===== src/rtl/counter_arb_pkg.sv =====
// Shared types, default sizes and the round-robin pick function for counter_arbiter.
package counter_arb_pkg;

  localparam int DEFAULT_N_REQ = 4;
  localparam int DEFAULT_WIDTH = 16;
  localparam int MAX_REQ       = 16;
  localparam int MAX_IDX_W     = 4;

  typedef logic [DEFAULT_WIDTH-1:0] count_t;
  typedef logic [MAX_IDX_W-1:0]     idx_t;
  typedef logic [MAX_REQ-1:0]       req_vec_t;

  // One-hot pick of the first set bit of valid, searching ptr, ptr+1, ... and wrapping at n.
  function automatic req_vec_t rr_pick(input req_vec_t valid, input idx_t ptr, input int n);
    req_vec_t grant;
    logic     found;
    int       idx;
    grant = '0;
    found = 1'b0;
    for (int k = 0; k < MAX_REQ; k++) begin
      idx = int'(ptr) + k;
      if (idx >= n) idx = idx - n;
      if ((k < n) && !found && valid[idx[3:0]]) begin
        grant[idx[3:0]] = 1'b1;
        found           = 1'b1;
      end
    end
    return grant;
  endfunction

endpackage


===== src/rtl/counter_arbiter_rr.sv =====
// rr_arbiter: round-robin pointer plus combinational one-hot grant and its encoded index.
module rr_arbiter
  import counter_arb_pkg::*;
#(
  parameter int  N_REQ = DEFAULT_N_REQ,
  localparam int IDX_W = $clog2(N_REQ)
) (
  input  logic             CLK,
  input  logic             RESET,
  input  logic [N_REQ-1:0] eligible,
  output logic [N_REQ-1:0] grant,
  output logic [IDX_W-1:0] grant_idx,
  output logic             grant_any
);

  logic [IDX_W-1:0] ptr;
  req_vec_t         pick;

  // Stage p0: pick the first eligible requester starting at the pointer; nothing while in reset.
  always_comb begin
    pick      = rr_pick(req_vec_t'(eligible), idx_t'(ptr), N_REQ);
    grant     = RESET ? '0 : pick[N_REQ-1:0];
    grant_idx = '0;
    for (int i = 0; i < N_REQ; i++) begin
      if (grant[i]) grant_idx = IDX_W'(i);
    end
    grant_any = |grant;
  end

  // Pointer moves just past the requester that was granted; it stays put when nobody is.
  always_ff @(posedge CLK) begin
    if (RESET) begin
      ptr <= '0;
    end else if (grant_any) begin
      ptr <= (grant_idx == IDX_W'(N_REQ - 1)) ? '0 : grant_idx + IDX_W'(1);
    end
  end

endmodule


===== src/rtl/counter_arbiter.sv =====
// counter_arbiter: per-requester count bank sharing one incrementer under round-robin grant.
// Build option COUNTER_ARB_SATURATE_EN: counts hold at all-ones instead of wrapping.
module counter_arbiter
  import counter_arb_pkg::*;
#(
  parameter int  N_REQ = DEFAULT_N_REQ,
  parameter int  WIDTH = DEFAULT_WIDTH,
  localparam int IDX_W = $clog2(N_REQ)
) (
  input  logic             CLK,
  input  logic             RESET,
  input  logic [N_REQ-1:0] req_valid,
  output logic [N_REQ-1:0] req_ready,
  input  logic [N_REQ-1:0] clr,
  input  logic [IDX_W-1:0] rd_idx,
  output logic [WIDTH-1:0] rd_count,
  output logic [IDX_W-1:0] grant_id,
  output logic             grant_vld,
  output logic [N_REQ-1:0] ovf
);

  // Returns {overflow, next count}; overflow marks an increment taken at all-ones.
  function automatic logic [WIDTH:0] count_step(input logic [WIDTH-1:0] cur);
    logic [WIDTH:0] res;
`ifdef COUNTER_ARB_SATURATE_EN
    if (&cur) res = {1'b1, cur};
    else      res = {1'b0, cur + WIDTH'(1)};
`else
    res = {1'b0, cur} + (WIDTH+1)'(1);
`endif
    return res;
  endfunction

  logic [N_REQ-1:0] eligible_p0;
  logic [N_REQ-1:0] grant_p0;
  logic [IDX_W-1:0] gidx_p0;
  logic             accept_p0;
  logic [WIDTH-1:0] sel_cnt_p0;
  logic [WIDTH-1:0] next_cnt_p0;
  logic             carry_p0;

  logic [WIDTH-1:0] cnt_bank [N_REQ];

  logic             grant_vld_p1;
  logic [IDX_W-1:0] grant_id_p1;
  logic [N_REQ-1:0] ovf_p1;

  // A lane being cleared this cycle cannot also be incremented.
  always_comb begin
    eligible_p0 = req_valid & ~clr;
  end

  rr_arbiter #(.N_REQ(N_REQ)) u_rr (
    .CLK       (CLK),
    .RESET     (RESET),
    .eligible  (eligible_p0),
    .grant     (grant_p0),
    .grant_idx (gidx_p0),
    .grant_any (accept_p0)
  );

  assign req_ready = grant_p0;

  // Stage p0: select the granted lane's count and run it through the single shared incrementer.
  always_comb begin
    sel_cnt_p0 = '0;
    for (int i = 0; i < N_REQ; i++) begin
      if (gidx_p0 == IDX_W'(i)) sel_cnt_p0 = cnt_bank[i];
    end
    {carry_p0, next_cnt_p0} = count_step(sel_cnt_p0);
  end

  // Count bank: reset and clear win; otherwise only the granted lane takes the incremented value.
  always_ff @(posedge CLK) begin
    for (int i = 0; i < N_REQ; i++) begin
      if (RESET || clr[i]) begin
        cnt_bank[i] <= '0;
      end else if (accept_p0 && (gidx_p0 == IDX_W'(i))) begin
        cnt_bank[i] <= next_cnt_p0;
      end
    end
  end

  // Stage p1: grant status and overflow pulse, registered one cycle after the accept.
  always_ff @(posedge CLK) begin
    if (RESET) begin
      grant_vld_p1 <= 1'b0;
      grant_id_p1  <= '0;
      ovf_p1       <= '0;
    end else begin
      grant_vld_p1 <= accept_p0;
      ovf_p1       <= (accept_p0 && carry_p0) ? grant_p0 : '0;
      if (accept_p0) grant_id_p1 <= gidx_p0;
    end
  end

  assign grant_vld = grant_vld_p1;
  assign grant_id  = grant_id_p1;
  assign ovf       = ovf_p1;

  // Readback mux over the registered counts.
  always_comb begin
    rd_count = '0;
    for (int i = 0; i < N_REQ; i++) begin
      if (rd_idx == IDX_W'(i)) rd_count = cnt_bank[i];
    end
  end

endmodule

===== config.mk =====
export PLATFORM = ihp-sg13g2
export DESIGN_NAME = counter_arbiter
export DESIGN_NICKNAME = d
export VERILOG_FILES = /design/src/rtl/counter_arb_pkg.sv /design/src/rtl/counter_arbiter_rr.sv /design/src/rtl/counter_arbiter.sv
export SDC_FILE = /design/constraint.sdc
export NUM_CORES = 1
export LEC_CHECK = 0
export BUFFER_PORTS_ARGS = -buffer_cell sg13g2_buf_2
export CAP_MARGIN = 40
export CORE_MARGIN = 30
export CORE_UTILIZATION = 55
export DETAILED_ROUTE_END_ITERATION = 16
export PLACE_DENSITY = 0.73
export SYNTH_ARGS = -nofsm -noshare
export SYNTH_HDL_FRONTEND = slang
export SYNTH_SLANG_ARGS = --single-unit

===== constraint.sdc =====
create_clock -name CLK -period 3 [get_ports CLK]
set_clock_uncertainty 0.05 [all_clocks]
set_input_delay 0.6 -clock CLK [delete_from_list [all_inputs] [get_ports CLK]]
set_output_delay 0.6 -clock CLK [all_outputs]
set_load 0.01 [all_outputs]

==> flow_summary_export.csv, run 1 <==
group,metric,value,unit
layout,fillerInstances,692,
floorplan,floorplan.io_pins,39,
floorplan,design.die.area,0.03256,mm^2
routing,totalWireLength,16520,um
grt,grt_max_degree,17,
status,outcome,"complete, but fails checks",
sta,max_freq,375.3,MHz
hold_path,worstHoldStart,"cnt_bank[2][1]$_SDFFCE_PN0P_",
routing,remaining_drc_errors,0,
layout,instances_no_fill,641,
placed_design,place.detailed.instances,617,
hold_path,timing.hold.worst_path_depth,2,
placed_design,postPlaceCellArea,0.008865,mm^2
power,total_leakage_power,348.1,nW
synth,gate_count_after_technology_mapping,487,
clock_network,cts_inserted_buffers,17,
layout,final_nets,648,
sta,grt_setup_unrepaired,"no",
clock_network,clk_pin_slew,0.03,ns
setup_path,critical-path-max-stage-delay,0.32,ns
power,p_total,2.170,mW
setup_path,worst_path_dominant_cell_family,"simple AND/OR/NAND/NOR gates",
floorplan,start_util,56.75,%
sta,timing_hold_violations_final,0,
grt,first_global_vias,3918,
clock_network,cts_buffer_depth,2,
synth,syn_area,0.007980,mm^2
setup_path,worst_setup_path_end_kind,"register",
floorplan,core_footprint,0.01406,mm^2
synth,synth-seq-area-share,44.82,%
setup_path,regToRegSetupSlack,0.40,ns
routing,wire_per_inst,25.77,um
floorplan,floorplan.die.width,180.5,um
setup_path,timing_worst_setup_path_type,"input port to register",
layout,insertedDiodeCount,0,
setup_path,cp-start-kind,"input port",
grt,grtUsageTotal,6.788,%
sta,timing.slew.headroom,79.62,%
sta,drv_fanout,1,
synth,synth_area_leaders,"sg13g2_dfrbpq_1 45%, sg13g2_mux4_1 7.6%, sg13g2_o21ai_1 7.5%",
setup_path,crit_path_max_fanout,8,
synth,synth_flop_cell,"sg13g2_dfrbpq_1",
layout,area.sequential,0.003576,mm^2
routing,drt_pass1_iterations,4,
layout,postLayoutCellArea,0.009295,mm^2
sta,finalMaxSlewViolations,0,
sta,setup_viol,0,
status,failed_checks,"max-fanout violations",
floorplan,floorplan_die_height,180.5,um
setup_path,worst_r2r_startpoint,"u_rr.ptr[0]$_SDFFE_PP0P_",
sta,min_tclk_post_route,2.664,ns
floorplan,floorplan.tapcells,0,
sta,tns,0,ns
sta,timing.final.crit_share,88.81,%
setup_path,crit_buf_inv,4,
setup_path,list_of_cells_traversed_by_the_critical_path,"buf_2, nor2b_2, o21ai_1, a22oi_1, buf_2, buf_1, or2_1, nand2_1, a21oi_1, or4_1, nor4_2, buf_1, nand3_1, nand3_1",
power,peakVddDrop,5778,uV
setup_path,worst_ep_arrival_time,2.83,ns
grt,globalRouteOverflowTotal,0,
routing,vias,3933,
setup_path,crit_required,3.16,ns
placed_design,gpl.final_weighted_congestion,0.5257,
clock_network,root_buffer,"sg13g2_buf_4",
clock_network,clk_latency,0.34,ns
clock_network,clkSinkCount,73,
floorplan,std_cell_rows,31,
synth,post-synth-top-area-fraction,44.82,%
synth,ys_types,37,
layout,layout-area-overhead-vs-synth,16.48,%
synth,synth.ff_latch_count,73,
sta,worst_slew_pin_slew,0.5110,ns
routing,drtAntennaViolNets,0,
clock_network,post-cts-setup-buffers,0,
hold_path,hold_path.class,"register to register",
power,power_density,233.4,mW/mm^2
layout,utilization,66.10,%
clock_network,cts.repair.resized,0,
routing,initialDrtViolationCount,249,
setup_path,reg2reg_to,"cnt_bank[1][15]$_SDFFCE_PN0P_",
run,reported_max_cap_violation_count,0,
clock_network,h_tree_depth,4,
layout,post_route_cells_drive_above_1_share,11.39,%
grt,global_route_wire_length_before_repair,25680,um
synth,synth.avg_cell_area,16.39,um^2
layout,area_of_the_multi_input_gates,0.003890,mm^2
synth,netlist.top_cell.by_area,"sg13g2_dfrbpq_1",
setup_path,worst_reg_to_reg_path_cell_count,14,
grt,grt_antenna_before_repair,0,
placed_design,detailed_place_hpwl,13040,um
hold_path,hold_path_end,"cnt_bank[2][1]$_SDFFCE_PN0P_",
synth,most_frequent_cell_after_synthesis,"sg13g2_nand2_1",
clock_network,clock_tree_from_tritoncts,"done",
synth,synth.cells.most_frequent,"80 x sg13g2_nand2_1, 73 x sg13g2_dfrbpq_1, 66 x sg13g2_o21ai_1",
placed_design,io_buffers,38,
synth,synth-warning-count,1,
routing,vias_per_cell,6.136,
setup_path,slowest_stage,"sg13g2_or4_1",
clock_network,ctsHoldBuffers,0,
[worst max-delay path by stage]
stage	slack, ns	cells past startpoint	to	from
final	0.34	14	cnt_bank[1][15]$_SDFFCE_PN0P_	req_valid[0]
after global routing	0.19	14	cnt_bank[1][15]$_SDFFCE_PN0P_	u_rr.ptr[0]$_SDFFE_PP0P_
after CTS	0.40	14	cnt_bank[1][15]$_SDFFCE_PN0P_	req_valid[1]
after detailed placement	0.06	14	cnt_bank[1][15]$_SDFFCE_PN0P_	req_valid[1]
after global placement	0.15	13	cnt_bank[2][15]$_SDFFCE_PN0P_	req_valid[2]
after floorplan	0.45	14	cnt_bank[2][15]$_SDFFCE_PN0P_	req_valid[0]
[per-stage QoR]
step                setup slack (ns)  hold WS (ns)
floorplan                     0.4510        0.2211
global placement              0.1459        0.2350
detailed placement           0.06357        0.2426
CTS                           0.3972        0.2524
global route                  0.1944        0.2672
finish                        0.3356        0.2490
[flip-flops by register name, summed over array words and instances, names as in the netlist]
signal / flops
ovf: 4
u_rr.ptr: 2
cnt_bank: 64
grant_vld: 1
grant_id: 2
[cells by family (layout without fill, tap and decap cells)]
logic type | after synthesis | in the layout | share of synthesized area (%)
xor gates and xnor gates | 14 | 14 | 2.547
muxes | 20 | 20 | 8.550
DFF | 73 | 73 | 44.82
buffers and inverters | 55 | 137 | 6.344
other | 1 | 73 | 0.09096
AOI/OAI and AO/OA | 112 | 112 | 13.88
and+or+nand+nor | 212 | 212 | 23.76
[power by group]
group | total (mW) | switching, mW | internal (mW)
clock | 0.680 | 0.271 | 0.409
combinational | 0.153 | 0.0943 | 0.0588
sequential | 1.34 | 0.00569 | 1.33
[metal layers]
| layer | up-vias | GRT usage [%] | wire length (um) |
|---|---|---|---|
| Metal5 | - | 0 | 0 |
| Metal1 | 2021 | - | - |
| Metal2 | 1804 | 16.87 | 8609 |
| Metal3 | 108 | 10.81 | 7246 |
| Metal4 | 0 | 0.1469 | 662 |
[placed cells by master (no fill, tap or decap), types with 17 or more instances in the layout]
cell type         n
sg13g2_a22oi_1   22
sg13g2_buf_1     45
sg13g2_buf_2     44
sg13g2_dfrbpq_1  73
sg13g2_inv_1     28
sg13g2_nand2_1   80
sg13g2_nand3_1   17
sg13g2_nor2_1    24
sg13g2_o21ai_1   66
sg13g2_tiehi     73
[final cells by class]
cell class	count	area share [%]
Timing Repair Buffer	89	7.808
Clock inverter	7	0.4099
Sequential cell	73	38.47
Tie cell	73	5.700
Multi-Input combinational cell	358	41.85
Clock buffer	17	4.216
Inverter	24	1.542
[worst register-to-register path, stage delays in order (launching register included)]
cell and delay, ns:
sg13g2_dfrbpq_1 0.19, sg13g2_buf_1 0.15, sg13g2_nand2b_1 0.13, sg13g2_o21ai_1 0.12, sg13g2_a22oi_1 0.23, sg13g2_buf_2 0.17
sg13g2_buf_1 0.12, sg13g2_or2_1 0.12, sg13g2_nand2_1 0.06, sg13g2_a21oi_1 0.14, sg13g2_or4_1 0.32, sg13g2_nor4_2 0.32
sg13g2_buf_1 0.17, sg13g2_nand3_1 0.11, sg13g2_nand3_1 0.06
Power figures use the tool's default switching activity.
==> inputs of run 2 (changes only) <==
--- a/config.mk
+++ b/config.mk
@@ -9,8 +9,10 @@
 export CAP_MARGIN = 40
 export CORE_MARGIN = 30
 export CORE_UTILIZATION = 55
+export CTS_CLUSTER_SIZE = 5
 export DETAILED_ROUTE_END_ITERATION = 16
 export PLACE_DENSITY = 0.73
+export SETUP_SLACK_MARGIN = 0.4
 export SYNTH_ARGS = -nofsm -noshare
 export SYNTH_HDL_FRONTEND = slang
 export SYNTH_SLANG_ARGS = --single-unit
==> flow_summary_export.csv, run 2 (same netlist as run 1, synthesis figures left out) <==
group,metric,value,unit
clock_network,clk_pin_slew,0.03,ns
layout,instances_no_fill,649,
layout,final_nets,656,
setup_path,crit_required,3.16,ns
clock_network,ctsHoldBuffers,0,
sta,setup_viol,0,
setup_path,cp-start-kind,"input port",
grt,grt_max_degree,17,
layout,layout-area-overhead-vs-synth,17.44,%
clock_network,clock_tree_from_tritoncts,"done",
setup_path,slowest_stage,"sg13g2_a221oi_1",
floorplan,design.die.area,0.03256,mm^2
sta,min_tclk_post_route,2.503,ns
routing,drt_pass1_iterations,4,
routing,vias_per_cell,6.082,
placed_design,detailed_place_hpwl,13040,um
sta,grt_setup_unrepaired,"no",
floorplan,core_footprint,0.01406,mm^2
layout,largest_reg_flops,64,
setup_path,worst_setup_path_end_kind,"register",
setup_path,list_of_cells_traversed_by_the_critical_path,"buf_2, nor2b_2, a221oi_1, buf_1, nand3_1, and3_1, a22oi_1, nand2_1, or4_1, nor4_2, mux2_1, a21o_1",
clock_network,root_buffer,"sg13g2_buf_4",
setup_path,timing_worst_setup_path_type,"input port to register",
routing,wire_per_inst,25.59,um
placed_design,place.detailed.instances,617,
layout,commonest_cells_after_routing_fill_and_taps_aside,"79 x sg13g2_nand2_1, 73 x sg13g2_dfrbpq_1, 73 x sg13g2_tiehi",
routing,vias,3947,
setup_path,worst_reg_to_reg_path_cell_count,11,
placed_design,io_buffers,38,
power,peakVddDrop,5718,uV
sta,timing_hold_violations_final,0,
layout,insertedDiodeCount,0,
layout,post_route_cells_drive_above_1_share,12.33,%
routing,metal3WireLength,7244,um
layout,regMostFlops,"cnt_bank",
hold_path,hold_path.class,"register to register",
floorplan,floorplan_die_height,180.5,um
sta,worst_slew_pin_slew,0.5215,ns
placed_design,gpl.final_weighted_congestion,0.5257,
grt,grtUsageTotal,6.788,%
floorplan,floorplan.tapcells,0,
sta,timing.slew.headroom,79.20,%
run,reported_max_cap_violation_count,0,
routing,remaining_drc_errors,0,
power,total_leakage_power,343.7,nW
grt,globalRouteOverflowTotal,0,
layout,area_of_the_multi_input_gates,0.003894,mm^2
sta,max_freq,399.5,MHz
routing,metal2_length,8446,um
routing,routed-wl-metal4,918,um
floorplan,floorplan.die.width,180.5,um
clock_network,clk_latency,0.33,ns
status,failed_checks,"max-fanout violations",
sta,drv_fanout,1,
setup_path,worst_ep_arrival_time,2.67,ns
clock_network,clkSinkCount,73,
layout,area.sequential,0.003576,mm^2
layout,fillerInstances,693,
grt,global_route_wire_length_before_repair,25680,um
hold_path,timing.hold.worst_path_depth,2,
sta,tns,0,ns
sta,timing.final.crit_share,83.43,%
floorplan,start_util,56.75,%
clock_network,cts_inserted_buffers,17,
setup_path,critical-path-max-stage-delay,0.34,ns
routing,drtAntennaViolNets,0,
sta,finalMaxSlewViolations,0,
clock_network,h_tree_depth,4,
routing,totalWireLength,16610,um
clock_network,cts_buffer_depth,2,
status,outcome,"complete, but fails checks",
floorplan,floorplan.io_pins,39,
floorplan,std_cell_rows,31,
grt,grt_antenna_before_repair,0,
grt,first_global_vias,3918,
routing,initialDrtViolationCount,243,
layout,final_common_cell,"sg13g2_nand2_1",
setup_path,crit_path_max_fanout,4,
power,power_density,231.1,mW/mm^2
## run 2: what timing repair did
action,CTS,global route
pin swaps,1,7
resized for setup,0,5
cloned,0,0
setup endpoints to repair,1,23
setup buffers,0,8
## run 2: critical path: cells and delay by family
| kind | cells | cell delay, ns |
|---|---|---|
| simple gates | 6 | 1.05 |
| compound gates | 3 | 0.59 |
| mux | 1 | 0.23 |
| buf+inv | 2 | 0.21 |
## run 2: final timing paths
kind | startpoint | end | slack, ns
min reg2reg | cnt_bank[2][1]$_SDFFCE_PN0P_ | cnt_bank[2][1]$_SDFFCE_PN0P_ | 0.25
max | req_valid[3] | cnt_bank[1][14]$_SDFFCE_PN0P_ | 0.50
min | cnt_bank[2][1]$_SDFFCE_PN0P_ | cnt_bank[2][1]$_SDFFCE_PN0P_ | 0.25
max reg2reg | u_rr.ptr[1]$_SDFFE_PP0P_ | cnt_bank[1][14]$_SDFFCE_PN0P_ | 0.60
## run 2: routing by layer
layer / track usage, % / vias up / share of wire (%)
Metal1: - / 2033 / -
Metal2: 16.87 / 1785 / 51
Metal3: 10.81 / 129 / 44
Metal4: 0.1469 / 0 / 5.5
Metal5: 0 / - / 0
## run 2: final cells by class
| type | count | area share (%) |
|---|---|---|
| timing repair buffer | 97 | 8.519 |
| inverter | 24 | 1.530 |
| clock inverter | 7 | 0.4066 |
| clock buffer | 17 | 4.182 |
| multi-input combinational | 358 | 41.55 |
| sequential | 73 | 38.16 |
| tie | 73 | 5.653 |
## run 2: power breakdown
group          switching [mW]  internal (mW)
Combinational          0.0940         0.0603
Clock                   0.267          0.408
Sequential            0.00561           1.33
## run 2: metrics by stage
stage	utilization (%)	setup WS (ns)	power (mW)	area, um^2	hold WS, ns
after floorplan	-	0.4510	1.462	8502	0.2211
after global placement	63.05	0.1459	1.497	8865	0.2350
after detailed placement	63.05	0.06357	1.500	8865	0.2426
after CTS	66.10	0.4133	2.179	9295	0.2524
after global routing	66.65	0.3796	2.239	9371	0.2672
final	66.65	0.4971	2.166	9371	0.2493
